===== config.mk =====
export PLATFORM = asap7
export DESIGN_NAME = fetch_unit
export DESIGN_NICKNAME = d
export VERILOG_FILES = /design/src/rtl/fetch_unit_pkg.sv /design/src/rtl/fetch_unit_buffer.sv /design/src/rtl/fetch_unit.sv
export SDC_FILE = /design/constraint.sdc
export NUM_CORES = 1
export LEC_CHECK = 0
export BUFFER_PORTS_ARGS = -buffer_cell BUFx4_ASAP7_75t_R
export CELL_PAD_IN_SITES_DETAIL_PLACEMENT = 0
export CELL_PAD_IN_SITES_GLOBAL_PLACEMENT = 1
export CORE_ASPECT_RATIO = 1.4
export CORE_MARGIN = 1.5
export CORE_UTILIZATION = 50
export CORNER = TC
export CTS_CLUSTER_DIAMETER = 8
export DETAILED_ROUTE_END_ITERATION = 8
export PLACE_DENSITY = 0.87
export RECOVER_POWER = 25
export REMOVE_ABC_BUFFERS = 1
export SLEW_MARGIN = 20
export SYNTH_ARGS = -nofsm -noshare
export SYNTH_HDL_FRONTEND = slang
export SYNTH_SLANG_ARGS = --single-unit

===== constraint.sdc =====
# times in ps, capacitances in fF
create_clock -name clk -period 630 [get_ports clk]
set_clock_uncertainty 10 [all_clocks]
set_input_delay 126 -clock clk [delete_from_list [all_inputs] [get_ports clk]]
set_output_delay 126 -clock clk [all_outputs]
set_load 3 [all_outputs]

===== src/rtl/fetch_unit_pkg.sv =====
// Shared fetch-stage definitions.
// Word width, bubble encoding, FSM states and queue entry layout.
package fetch_unit_pkg;

  localparam int DATA_W = 16;
  localparam logic [DATA_W-1:0] NOP_INSTR = '0;

  typedef enum logic [1:0] {
    IDLE,
    WAIT,
    DISCARD
  } fetch_state_t;

  typedef struct packed {
    logic [DATA_W-1:0] instr;
    logic [DATA_W-1:0] npc;
  } fetch_entry_t;

endpackage


===== src/rtl/fetch_unit_buffer.sv =====
// Small synchronous FIFO holding prefetched {instr, npc} entries.
// Flush wins over a same-cycle push.
module fetch_buffer
  import fetch_unit_pkg::*;
#(
  parameter int DEPTH = 2
) (
  input  logic                    clk,
  input  logic                    rst,
  input  logic                    push,
  input  logic                    pop,
  input  logic                    flush,
  input  logic [2*DATA_W-1:0]     din,
  output logic [2*DATA_W-1:0]     head,
  output logic [$clog2(DEPTH):0]  count,
  output logic                    empty,
  output logic                    full
);

  localparam int AW = $clog2(DEPTH);
  localparam int CW = AW + 1;

  logic [2*DATA_W-1:0] mem [DEPTH];
  logic [AW-1:0] rdPtr;
  logic [AW-1:0] wrPtr;

  always_ff @(posedge clk) begin
    if (rst || flush) begin
      rdPtr <= '0;
      wrPtr <= '0;
      count <= '0;
    end else begin
      if (push) begin
        mem[wrPtr] <= din;
        wrPtr <= wrPtr + 1'b1;
      end
      if (pop) rdPtr <= rdPtr + 1'b1;
      count <= count + CW'(push) - CW'(pop);
    end
  end

  assign head  = mem[rdPtr];
  assign empty = (count == '0);
  assign full  = (count == CW'(DEPTH));

endmodule


===== src/rtl/fetch_unit.sv =====
// Instruction-fetch stage: owns the fetch PC, talks to instruction
// memory, buffers words and feeds decode through a registered output.
module fetch_unit
  import fetch_unit_pkg::*;
#(
  parameter logic [DATA_W-1:0] RESET_PC  = '0,
  parameter int                BUF_DEPTH = 2
) (
  input  logic              clk,
  input  logic              rst,
  input  logic              Stall,
  input  logic              Redirect,
  input  logic [DATA_W-1:0] TruePC,
  output logic              IMemReq,
  output logic [DATA_W-1:0] IMemAddr,
  input  logic              IMemAck,
  input  logic [DATA_W-1:0] IMemData,
  output logic [DATA_W-1:0] Instruct,
  output logic [DATA_W-1:0] NextPC,
  output logic              InstValid
);

  localparam int CW = $clog2(BUF_DEPTH) + 1;

  fetch_state_t state;
  fetch_state_t stateNext;

  logic [DATA_W-1:0] fetchPC;
  logic [DATA_W-1:0] fetchPCNext;
  logic [DATA_W-1:0] addrNext;
  logic              reqNext;

  logic [CW-1:0] count;
  logic [CW-1:0] countNext;
  logic          empty;
  logic          full;
  logic          flush;
  logic          push;
  logic          pop;

  fetch_entry_t        pushEntry;
  fetch_entry_t        headEntry;
  logic [2*DATA_W-1:0] headRaw;

  assign flush = Redirect && !Stall;
  assign pop   = !Stall && !Redirect && !empty;
  assign push  = (state == WAIT) && IMemAck && !flush;

  assign pushEntry = '{instr: IMemData, npc: IMemAddr + 1'b1};
  assign headEntry = fetch_entry_t'(headRaw);
  assign countNext = count + CW'(push) - CW'(pop);

  fetch_buffer #(
    .DEPTH(BUF_DEPTH)
  ) u_buf (
    .clk  (clk),
    .rst  (rst),
    .push (push),
    .pop  (pop),
    .flush(flush),
    .din  (pushEntry),
    .head (headRaw),
    .count(count),
    .empty(empty),
    .full (full)
  );

  always_comb begin
    stateNext   = state;
    fetchPCNext = fetchPC;
    reqNext     = IMemReq;
    addrNext    = IMemAddr;
    unique case (state)
      IDLE: begin
        if (flush) begin
          fetchPCNext = TruePC;
        end else if (!full) begin
          stateNext = WAIT;
          reqNext   = 1'b1;
          addrNext  = fetchPC;
        end
      end
      WAIT: begin
        if (flush) begin
          fetchPCNext = TruePC;
          if (IMemAck) begin
            stateNext = IDLE;
            reqNext   = 1'b0;
          end else begin
            stateNext = DISCARD;
          end
        end else if (IMemAck) begin
          fetchPCNext = fetchPC + 1'b1;
          if (countNext < CW'(BUF_DEPTH)) begin
            addrNext = fetchPC + 1'b1;
          end else begin
            stateNext = IDLE;
            reqNext   = 1'b0;
          end
        end
      end
      DISCARD: begin
        // The in-flight word belongs to the abandoned path.
        if (flush) fetchPCNext = TruePC;
        if (IMemAck) begin
          if (!flush && countNext < CW'(BUF_DEPTH)) begin
            stateNext = WAIT;
            addrNext  = fetchPC;
          end else begin
            stateNext = IDLE;
            reqNext   = 1'b0;
          end
        end
      end
      default: begin
        stateNext = IDLE;
        reqNext   = 1'b0;
      end
    endcase
  end

  always_ff @(posedge clk) begin
    if (rst) begin
      state    <= IDLE;
      fetchPC  <= RESET_PC;
      IMemReq  <= 1'b0;
      IMemAddr <= RESET_PC;
    end else begin
      state    <= stateNext;
      fetchPC  <= fetchPCNext;
      IMemReq  <= reqNext;
      IMemAddr <= addrNext;
    end
  end

  always_ff @(posedge clk) begin
    if (rst) begin
      Instruct  <= NOP_INSTR;
      NextPC    <= RESET_PC;
      InstValid <= 1'b0;
    end else if (!Stall) begin
      if (Redirect) begin
        Instruct  <= NOP_INSTR;
        NextPC    <= TruePC;
        InstValid <= 1'b0;
      end else if (!empty) begin
        Instruct  <= headEntry.instr;
        NextPC    <= headEntry.npc;
        InstValid <= 1'b1;
      end else begin
        Instruct  <= NOP_INSTR;
        InstValid <= 1'b0;
      end
    end
  end

endmodule


; ---- Word level (Yosys, flattened, before mapping)
; Memories as Yosys holds them, arrays and structs flattened. A register that Yosys moved wholly into a read port is not among the register bits.
; Cells that the tools add are included.
[word_totals]
ff_bits = 72
ram_bits = 64
input_bits = 37
out_inout_bits = 50
wordCells = 96
mem_count = 1
[memory_table]
columns = name, depth, width, read_ports, rd_clocked_by_memory_dff, wr, line_no
row1 = u_buf.mem, 2, 32, 1, 1, 1, fetch_unit_buffer.sv:23  ; logic [2*DATA_W-1:0] mem [DEPTH];
[classes]
add_sub_neg = 6
n_lt_le_gt_ge = 1
n_eq_ne = 15
muxes = 41
bitwise_logic = 1
n_reduce_logical = 21
[ops]
columns = cell, count
row1 = 2-to-1 mux 16 bit, 14
row2 = case mux 16 bit (3 select lines), 1
row3 = adder 16 x 1 -> 16 bit (second input constant), 2
row4 = case mux 16 bit (2 select lines), 1
row5 = 2-to-1 mux 1 bit, 16
row6 = != test 2 bit (second input constant), 8
row7 = 2-to-1 mux 2 bit, 7
row8 = AND reduction 8 bit, 1
row9 = logical AND 1 bit, 6
row10 = != test 3 bit (second input constant), 2
row11 = case mux 2 bit (3 select lines), 1
row12 = AND reduction 6 bit, 1
row13 = AND reduction 5 bit, 1
row14 = == test 2 bit (second input constant), 2
row15 = logical NOT 1 bit, 4
row16 = logical NOT 2 bit, 2
row17 = != test 2 x 1 -> 1 bit (second input constant), 2
row18 = case mux 1 bit (3 select lines), 1
row19 = AND reduction 3 bit, 1
row20 = nonzero test 3 bit, 1
row21 = adder 1 bit (second input constant), 2
row22 = adder 2 x 1 -> 2 bit, 1
row23 = == test 2 x 1 -> 1 bit (second input constant), 1
row24 = less-than comparator 2 bit (second input constant), 1
row25 = other kinds (6), 6

; ---- Logic depth before layout (Yosys ltp)
; Gate-level depths: netlist of run 1.
[depth]
word_depth = 11
ltp_mapped = 9
mapped_depth_nobuf = 6

; ---- By module
; From an unflattened synthesis of run 1, not the netlist that was laid out.
[unflattened]
hier_cells = 844
area_unflattened_um2 = 104.305
[modules_own_cells]
columns = module, n_inst, cells_each, area_per_inst_um2, seq_area_each_um2
row1 = fetch_unit, 1, 507, 59.618, 19.829
row2 = fetch_buffer, 1, 337, 44.688, 20.120

; ---- Worst setup path after synthesis of run 1
; No wires, ideal clock.
[synth_timing]
path_kind = input port to flip-flop
from = input IMemAck
to = register IMemAddr[0]
setup_ps = 21.6
arrival_time_ps = 383.6
required_time_ps = 598.4
setup_slack_ps = 214.8
stages = 8
path_buffers = 2
cell_sequence = BUFx2 INVx1 OR4x1 AO32x1 OR4x1 AND2x2 BUFx2 OAI21x1
[synth_between]
elab_chain_cells = 8
word_cells_on_any_way = 11
classes_between = 2 x add/sub / 1 x order compare / 4 x eq/ne / 4 x reduce/logical
[synth_lines]
columns = element, line_no
row1 = "start, declared", fetch_unit.sv:16  ; input logic IMemAck,
row2 = logical AND 1 bit (2 in a row), fetch_unit.sv:47  ; assign push = (state == WAIT) && IMemAck && !flush;
row3 = adder 2 x 1 -> 2 bit, fetch_unit.sv:51  ; assign countNext = count + CW'(push) - CW'(pop);
row4 = subtractor 2 x 1 -> 2 bit, fetch_unit.sv:51
row5 = less-than comparator 2 bit, "fetch_unit.sv:94, fetch_unit.sv:106"
row6 = logical AND 1 bit, fetch_unit.sv:106  ; if (!flush && countNext < CW'(BUF_DEPTH)) begin
row7 = != test 2 bit (no source line), -
row8 = AND reduction 8 bit (no source line) *, -
row9 = "end signal, assigned", fetch_unit.sv:132  ; IMemAddr <= addrNext;
row10 = "end, declared", fetch_unit.sv:15  ; output logic [DATA_W-1:0] IMemAddr,
; Mark *: on every way between the ends. The rest lies on a longest branch, timed or not.
; A chain may end at the register's enable or synchronous reset.

; ---- Worst setup path after layout of run 1
[layout_timing]
from = register state[0]
to = memory u_buf.mem[0][28] (netlist bit)
[layout_between]
elab_chain_cells = 6
[layout_lines]
columns = element, line_no
row1 = "start, declared", fetch_unit.sv:25  ; fetch_state_t state;
row2 = "start signal, assigned", fetch_unit.sv:129  ; state <= stateNext;
row3 = == test 2 x 1 -> 1 bit, fetch_unit.sv:47
row4 = logical AND 1 bit (2 in a row), fetch_unit.sv:47
row5 = 2-to-1 mux 1 bit, fetch_unit_buffer.sv:33  ; if (push) begin
row6 = 2-to-1 mux 1 bit, fetch_unit_buffer.sv:28  ; if (rst || flush) begin
row7 = 2-to-1 mux 1 bit (not written as such), fetch_unit_buffer.sv:34  ; mem[wrPtr] <= din;
row8 = "end, declared", fetch_unit_buffer.sv:23
; Every way passes these cells.

==> qor.csv, run 1 <==
stage,metric,value,unit
layout,regArea,39.9,um^2
sta,finalHoldViolCount,0,
global_routing,grt_pass1_wl,3470,um
synth,avgSynthCellArea,0.127,um^2
detailed_routing,detail-route-antenna-nets,0,
clock_network,cts_tree,built,
sta,grt_setup_unrepaired,no,
synth,seq_area_frac_synth,38.5,%
pwr,p_leak,0.109,uW
detailed_routing,drcViolationCount,0,
clock_network,post-cts-setup-buffers,0,
sta,setup_viol,0,
critical_path,critical-path-max-stage-delay,101,ps
clock_network,htree_levels,4,
critical_path,crit_chain,INVx1 > BUFx3 > OA211x2 > AND4x1 > BUFx6f > AND2x2 > AO21x1,
synth,synth_top_area_share,38.5,%
synth,syn-cell-area,104,um^2
detailed_routing,dr_total_vias,7299,
global_routing,gr-total-overflow,0,
worst_hold_path,hold_class,flop to flop,
critical_path,worst-setup-path-type,flop to flop,
outcome,outcome,finished clean,
critical_path,slowest_stage,DFFHQNx1,
critical_path,cp_max_fo,59,
clock_network,clock-root-buffer,BUFx4,
detailed_routing,routed_wl,2220,um
floorplan,die_width,15.2,um
worst_hold_path,min_path_cells,1,
sta,fin_crit_sh,67.7,%
clock_network,clkSinkCount,137,
sta,worst_slew_pin_slew,191,ps
floorplan,die_height,20.0,um
synth,synthFlopType,DFFHQNx1,
synth,yosysWarnings,1,
critical_path,critPathArrivalTime,487,ps
pwr,power.density,7310,mW/mm^2
layout,fillCellCount,1034,
floorplan,core,203,um^2
global_routing,track_usage,8.84,%
sta,relSlewSlack,40.3,%
layout,syn_to_final_growth,15.0,%
synth,async_flop_share,0,%
clock_network,clock_latency,85,ps
clock_network,cts_buffers,17,
synth,postSynthCellCount,817,
detailed_routing,wl_per_cell,2.20,um
clock_network,clk_pin_slew,17,ps
detailed_routing,drtIter0Drc,138,
floorplan,row_count,62,
critical_path,cp-start-kind,flop,
synth,synth_area_leaders,"DFFHQNx1 (39%), AO21x1 (7.7%), NOR2x1 (6.7%)",
critical_path,r2r_cells,7,
critical_path,critPathRequiredTime,690,ps
sta,min_period,427,ps
layout,multi_input_area,55.9,um^2
placed_design,gp_congestion,0.555,
floorplan,die_area,304,um^2
clock_network,cts_buffer_depth,2,
layout,finalNetCount,910,
synth,synth-seq-cells,137,
placed_design,dp_hpwl,1570,um
job,max-cap-violations,0,
floorplan,start_util,51.0,%
layout,drive_gt1_share,32.4,%
sta,slew_viol_final,0,
layout,antenna-diode-count,0,
pwr,finalPower,872,uW
clock_network,cts-resized-gates,0,
pwr,peakVddDrop,0.00228,V
detailed_routing,drt-pass1-iter-count,4,
sta,fin_tns_setup,0,ps
critical_path,worstSetupEndpointType,flop,
global_routing,grt_max_degree,61,
detailed_routing,via_per_inst,7.23,
synth,synth_top_area_cell,DFFHQNx1,
global_routing,grt_pass1_vias,6917,
floorplan,ios,87,
sta,max_freq,2340,MHz
placed_design,portBuffers,86,
synth,synth.distinct_cells,35,
clock_network,cts_hold_buf,0,
-- power breakdown --
group | leakage [uW] | switching (uW) | internal (uW)
registers | 0.0307 | 43.3 | 344
clock network | 0.00879 | 120 | 173
logic | 0.0693 | 86.5 | 104
total | 0.109 | 250 | 622
-- synthesized netlist by cell type (4+ instances only) --
cell type,count
BUFx2,53
INVx1,75
BUFx6f,4
AND3x1,7
OR4x1,16
OA211x2,24
OR2x2,23
AO32x1,20
OAI21x1,14
DFFHQNx1,137
AND4x1,7
NAND2x1,67
OA22x2,18
AOI211x1,8
OA21x2,20
AOI21x1,36
OA222x2,5
OR3x1,28
XNOR2x2,18
NOR2x1,80
AO21x1,91
AND2x2,43
-- cells in the final DEF, fill, tap and decap left out, drive strengths merged --
cell,n
NOR3,1
OA211,24
OR4,18
OAI21,14
OA21,20
INV,82
AO32,20
OR5,3
AO221,3
OA22,18
AOI211,8
AND2,43
CKINVDC,3
DFFHQN,137
OAI22,3
OR2,23
NOR2,80
NAND2,68
XOR2,3
AOI22,1
AND4,7
AOI21,36
XNOR2,19
AND3,7
OA222,5
AOI221,1
OR3,29
BUF,118
AO211,1
AO21,91
-- routing by layer --
metal  vias to the layer above  GRT usage (%)  routed length [um]
M6                           0              0                   0
M5                           0           2.67                  72
M4                          76           2.25                 141
M3                         368           19.5                1190
M7                           -              0                   0
M1                        2897              -                   -
M2                        3958           18.2                 821
-- through the flow --
stage	util (%)	setup WS (ps)	instance area, um^2	hold WS, ps	cells
2_1_floorplan	-	64.6	99.1	48.7	758
3_3_place_gp	55.3	148	112	54.0	976
3_5_place_dp	55.3	147	112	53.5	976
4_1_cts	58.5	210	119	54.9	1008
5_1_grt	58.6	192	119	54.4	1010
6_report	58.6	203	119	55.0	1010
-- final cells by class --
class                      instances  area share, %
multi-input combinational        546           46.9
sequential                       137           33.5
timing repair buffer              96           8.31
clock buffer                      22           4.08
tap                              124           3.03
inverter                          75           2.75
clock inverter                    10           1.45
-- critical path, delay by kind of cell, from the launching register on --
family / cells / cell delay [ps]
compound gates: 2 / 90
flops: 1 / 101
buf+inv: 3 / 108
simple gates: 2 / 81
-- cell families after synthesis --
group           count (synthesis)  synth area share [%]
simple gates                  279                  24.1
compound gates                245                  26.3
flops                         137                  38.5
buf+inv                       134                  7.62
xor+xnor                       22                  3.41
-- final timing paths --
kind                                                from                    endpoint  slack (ps)
worst max-delay path               state[0]$_SDFFE_PP0P_  u_buf.mem[0][28]$_DFFE_PP_         203
worst min register to register  IMemAddr[9]$_SDFFE_PP0P_    IMemAddr[9]$_SDFFE_PP0P_          55
worst min-delay path            IMemAddr[9]$_SDFFE_PP0P_    IMemAddr[9]$_SDFFE_PP0P_          55
worst max register to register     state[0]$_SDFFE_PP0P_  u_buf.mem[0][28]$_DFFE_PP_         203
-- state kept, by name, summed over array words and instances (netlist names), named ones only --
register,flops
u_buf.wrPtr,1
u_buf.rdPtr,1
IMemReq,1
fetchPC,16
Instruct,16
InstValid,1
IMemAddr,16
u_buf.mem,64
state,2
NextPC,16
u_buf.count,2
No activity file was read; power rests on OpenSTA's default activity.
==> inputs of run 2 (changes only) <==
- CORE_UTILIZATION: 50 -> 42
- PLACE_DENSITY: 0.87 -> 0.79
- clock period: 630 -> 390 ps (I/O delays scaled with it)
==> run 2 against run 1 <==
Compared with the run above: sequential share of layout area is 0.22 points lower; register-to-register slack lost 180 ps; critical path depth fell by 1; utilization fell by 9.2 points; die area rose by 16%; via count shrank 0.33%; highest routed layer unchanged.
==> qor.csv, run 2 (same netlist as run 1, synthesis figures left out) <==
stage,metric,value,unit
placed_design,dp_hpwl,1610,um
pwr,peakVddDrop,0.00292,V
pwr,p_sw_share,27.3,%
layout,regMostFlops,u_buf.mem,
sta,min_period,365,ps
detailed_routing,drt-pass1-iter-count,4,
sta,fin_tns_setup,0,ps
pwr,power.density,11600,mW/mm^2
critical_path,worstPathBufferInverterCount,1,
worst_hold_path,min_to,u_buf.mem[0][24]$_DFFE_PP_,
critical_path,crit_chain,INVx1 > OR4x1 > AOI22x1 > AND4x1 > OA222x2 > AOI211x1,
detailed_routing,routed_wl,2260,um
critical_path,critPathArrivalTime,427,ps
detailed_routing,dr_wl_m3,1180,um
sta,fin_crit_sh,93.5,%
global_routing,grt_pass1_vias,6742,
sta,grt_setup_unrepaired,no,
clock_network,htree_levels,4,
layout,largest_register_ffs,64,
outcome,outcome,finished clean,
clock_network,clock-root-buffer,BUFx4,
detailed_routing,detail-route-antenna-nets,0,
sta,max_freq,2740,MHz
pwr,seq_power_share,44.5,%
detailed_routing,wl_m2,848,um
worst_hold_path,hp-start,IMemData[8],
floorplan,ios,87,
sta,setup_slack,25.2,ps
critical_path,cp-start-kind,flop,
critical_path,critical-path-max-stage-delay,75,ps
detailed_routing,via_per_inst,7.02,
pwr,combPwrFrac,22.5,%
detailed_routing,wl_per_cell,2.18,um
sta,fin_hold_ws,11.8,ps
layout,drive_gt1_share,33.4,%
sta,worst_slew_pin_slew,110,ps
clock_network,clock_latency,85,ps
layout,finalNetCount,924,
layout,mostFrequentLayoutCells,"DFFHQNx1 (137), AO21x1 (91), BUFx4 (87), NOR2x1 (80), INVx1 (75)",
floorplan,row_count,68,
placed_design,dp_cells,1004,
critical_path,r2r_end,IMemAddr[15]$_SDFFE_PP0P_,
critical_path,critPathTopFamily,simple AND/OR/NAND/NOR gates,
clock_network,cts_tree,built,
critical_path,r2r_setup_slack,25,ps
critical_path,worstSetupEndpointType,flop,
critical_path,r2r_cells,6,
sta,finalHoldViolCount,0,
critical_path,cp_max_fo,14,
floorplan,core,243,um^2
pwr,power.share.clock,33.1,%
floorplan,die_area,352,um^2
pwr,p_leak,0.111,uW
job,max-cap-violations,0,
clock_network,post-cts-setup-buffers,0,
detailed_routing,wl_m4,151,um
layout,antenna-diode-count,0,
pwr,power.switching,381,uW
layout,syn_to_final_growth,15.7,%
clock_network,cts_buffers,17,
floorplan,start_util,42.7,%
layout,fin_util,49.4,%
pwr,power.internal,1010,uW
sta,setup_viol,0,
layout,layout_commonest_cell,DFFHQNx1,
placed_design,gp_congestion,0.551,
global_routing,grt_pass1_wl,3490,um
floorplan,die_width,16.3,um
clock_network,cts_hold_buf,0,
critical_path,worst-setup-path-type,flop to flop,
critical_path,critPathRequiredTime,453,ps
global_routing,gr-total-overflow,0,
clock_network,clkSinkCount,137,
layout,stdcell_count,1036,
clock_network,cts-resized-gates,0,
critical_path,slowest_stage,AND4x1,
worst_hold_path,hold_class,input port to flop,
floorplan,die_height,21.6,um
sta,relSlewSlack,65.5,%
detailed_routing,drcViolationCount,0,
detailed_routing,drtIter0Drc,169,
clock_network,cts_buffer_depth,2,
detailed_routing,dr_total_vias,7275,
global_routing,grt_max_degree,61,
placed_design,dp_slack,33.4,ps
sta,slew_viol_final,0,
worst_hold_path,min_path_cells,2,
global_routing,track_usage,7.85,%
placed_design,portBuffers,86,
clock_network,clk_pin_slew,16,ps
critical_path,r2r-start,state[1]$_SDFFE_PP0P_,
run 2: cell count changes in the layout (fill, tap and decap cells not counted), sizes merged:
cell | previous run | this run
BUF | 118 | 137
CKINVDC | 3 | 0
INV | 82 | 80
run 2: power by group through the flow:
stage               combinational (uW)  clock (uW)  sequential, uW
CTS                                315         466             621
floorplan                          245           0             631
global placement                   313           0             634
finish                             314         462             621
global route                       330         478             626
detailed placement                 314           0             634
run 2: worst max path at each step:
stage                                  from                          to  slack [ps]  depth (start not counted)
floorplan             state[0]$_SDFFE_PP0P_  u_buf.mem[0][28]$_DFFE_PP_        -172                          5
CTS                 fetchPC[7]$_SDFFE_PP0P_   IMemAddr[12]$_SDFFE_PP0P_          30                          7
finish                state[1]$_SDFFE_PP0P_   IMemAddr[15]$_SDFFE_PP0P_          25                          6
global placement                   Redirect   IMemAddr[15]$_SDFFE_PP0P_          37                          7
detailed placement                 Redirect    IMemAddr[9]$_SDFFE_PP0P_          33                          7
global route          state[1]$_SDFFE_PP0P_   IMemAddr[15]$_SDFFE_PP0P_          18                          6
run 2: area by class of cell:
type / instances / area [um^2]
Clock buffer: 27 / 5.34
Clock inverter: 5 / 0.467
Multi-Input combinational cell: 546 / 55.9
Timing Repair Buffer: 110 / 11.1
Fill cell: 1307 / 123
Tap cell: 136 / 3.97
Inverter: 75 / 3.28
Sequential cell: 137 / 39.9
run 2: metal layers:
| metal | share of wire, % | track usage (%) | vias to the layer above |
|---|---|---|---|
| M7 | 0 | 0 | - |
| M6 | 0 | 0 | 0 |
| M5 | 3.4 | 2.50 | 0 |
| M4 | 6.7 | 2.19 | 80 |
| M3 | 52 | 17.0 | 299 |
| M2 | 38 | 16.2 | 3970 |
| M1 | - | - | 2926 |
run 2: metrics by stage:
stage	instance area [um^2]	total power [uW]
floorplan	99.1	876
CTS	120	1400
detailed placement	114	947
global placement	114	947
finish	120	1400
global route	120	1430
run 2: worst reg2reg max path: cells and delay by family, from the launching register on:
family / cells / stage delay [ps]
and+or+nand+nor: 2 / 129
AOI/OAI and AO/OA: 3 / 91
DFF: 1 / 75
buffers and inverters: 1 / 48
==> inputs of run 3 (changes only) <==
- CORE_ASPECT_RATIO: 1.4 -> default
==> run 3 against run 2 <==
Compared with the run above: fmax increased by 4.2%; sequential cell count is the same; total power decreased by 0.24%; utilization increased by 0.81 points; register-to-register slack improved by 15 ps; combinational power hardly changed; global-route usage is 0.11 points higher; setup slack better by 15 ps; clock-buffer cell count is 7 lower; critical path depth is the same; via count rose by 1.3%; wire length rose by 1.3%.
==> qor.csv, run 3 (same netlist as run 1, synthesis figures left out) <==
stage,metric,value,unit
detailed_routing,dr_total_vias,7368,
sta,grt_setup_unrepaired,no,
floorplan,row_count,57,
detailed_routing,drcViolationCount,0,
worst_hold_path,hold_class,input port to flop,
layout,largest_register_ffs,64,
layout,drive_gt1_share,34.0,%
critical_path,worstPathBufferInverterCount,1,
layout,antenna-diode-count,0,
sta,fin_hold_ws,10.1,ps
detailed_routing,via_per_inst,7.21,
critical_path,cp_max_fo,14,
critical_path,cp-start-kind,flop,
critical_path,critPathArrivalTime,414,ps
detailed_routing,detail-route-antenna-nets,0,
placed_design,dp_cells,990,
floorplan,die_area,350,um^2
clock_network,cts-resized-gates,0,
detailed_routing,wl_per_cell,2.24,um
sta,worst_slew_pin_slew,189,ps
layout,finalNetCount,932,
critical_path,critical-path-max-stage-delay,78,ps
clock_network,cts_buffers,17,
clock_network,clk_pin_slew,18,ps
detailed_routing,drtIter0Drc,176,
pwr,p_leak,0.111,uW
pwr,power.density,11500,mW/mm^2
sta,setup_slack,39.8,ps
job,max-cap-violations,0,
detailed_routing,wl_m4,205,um
sta,relSlewSlack,41.0,%
clock_network,post-cts-setup-buffers,0,
placed_design,gp_congestion,0.558,
critical_path,critPathRequiredTime,454,ps
global_routing,grt_max_degree,38,
layout,stdcell_count,1022,
placed_design,dp_slack,30.8,ps
pwr,peakVddDrop,0.00341,V
floorplan,start_util,43.0,%
critical_path,slowest_stage,DFFHQNx1,
sta,slew_viol_final,0,
layout,regMostFlops,u_buf.mem,
layout,layout_commonest_cell,DFFHQNx1,
sta,fin_crit_sh,89.8,%
global_routing,track_usage,7.96,%
clock_network,htree_levels,4,
floorplan,ios,87,
critical_path,worst-setup-path-type,flop to flop,
sta,max_freq,2860,MHz
placed_design,dp_hpwl,1580,um
clock_network,clock-root-buffer,BUFx4,
critical_path,critPathTopFamily,simple AND/OR/NAND/NOR gates,
floorplan,die_width,18.7,um
global_routing,grt_pass1_vias,6680,
detailed_routing,drt-pass1-iter-count,5,
critical_path,worstSetupEndpointType,flop,
floorplan,die_height,18.7,um
detailed_routing,routed_wl,2290,um
sta,min_period,350,ps
clock_network,clock_latency,85,ps
floorplan,core,241,um^2
detailed_routing,dr_wl_m3,1080,um
sta,finalHoldViolCount,0,
global_routing,gr-total-overflow,0,
layout,mostFrequentLayoutCells,"DFFHQNx1 (137), AO21x1 (91), BUFx4 (87), NOR2x1 (80), INVx1 (74)",
sta,setup_viol,0,
layout,syn_to_final_growth,16.7,%
critical_path,crit_chain,INVx1 > AND2x2 > AO221x1 > AND4x1 > OA222x2 > AOI211x1,
detailed_routing,wl_m2,944,um
clock_network,cts_hold_buf,0,
clock_network,clkSinkCount,137,
global_routing,grt_pass1_wl,3530,um
clock_network,cts_tree,built,
clock_network,cts_buffer_depth,2,
outcome,outcome,finished clean,
placed_design,portBuffers,86,
## run 3: changes by cell type in the layout (fill, tap and decap cells not counted), moves of 2 or more
cell / delta
BUFx4f: -2
INVx8: +2
CKINVDCx6p67: +2
CKINVDCx5p33: +4
BUFx3: +11
BUFx10: -7
## run 3: worst paths after layout
kind / start / cells after the start / slack (ps) / to
worst min-delay path: IMemData[10] / 2 / 10 / u_buf.mem[0][26]$_DFFE_PP_
worst max register to register: state[0]$_SDFFE_PP0P_ / 6 / 40 / IMemAddr[12]$_SDFFE_PP0P_
worst min register to register: IMemAddr[13]$_SDFFE_PP0P_ / 1 / 53 / IMemAddr[13]$_SDFFE_PP0P_
worst max-delay path: state[0]$_SDFFE_PP0P_ / 6 / 40 / IMemAddr[12]$_SDFFE_PP0P_
## run 3: metrics by stage
stage / TNS, ps / util [%] / area (um^2) / power (uW)
after floorplan: -10778 / - / 99.1 / 876
after global placement: 0 / 47.4 / 114 / 948
after detailed placement: 0 / 47.4 / 114 / 949
after CTS: 0 / 50.3 / 121 / 1400
after global routing: 0 / 50.2 / 121 / 1430
final: 0 / 50.2 / 121 / 1390
## run 3: area by class of cell
| cell class | count | area, um^2 |
|---|---|---|
| clock buffer | 20 | 4.32 |
| clock inverter | 12 | 2.65 |
| fill | 1284 | 120 |
| inverter | 75 | 3.30 |
| multi-input combinational | 546 | 55.8 |
| sequential | 137 | 39.9 |
| tap | 114 | 3.32 |
| timing repair buffer | 118 | 11.7 |
## run 3: power by group
part	leakage [uW]	internal, uW	switching [uW]
clock network	0.00832	255	203
logic	0.0722	173	144
registers	0.0307	555	62.9
total	0.111	983	410
## run 3: layer usage
layer / up-vias / share of wire [%] / track usage [%]
M2: 3995 / 41 / 19.0
M7: - / 0 / 0
M4: 58 / 9.0 / 2.65
M6: 0 / 0 / 0
M5: 0 / 2.3 / 1.60
M3: 374 / 47 / 15.6
M1: 2941 / - / -
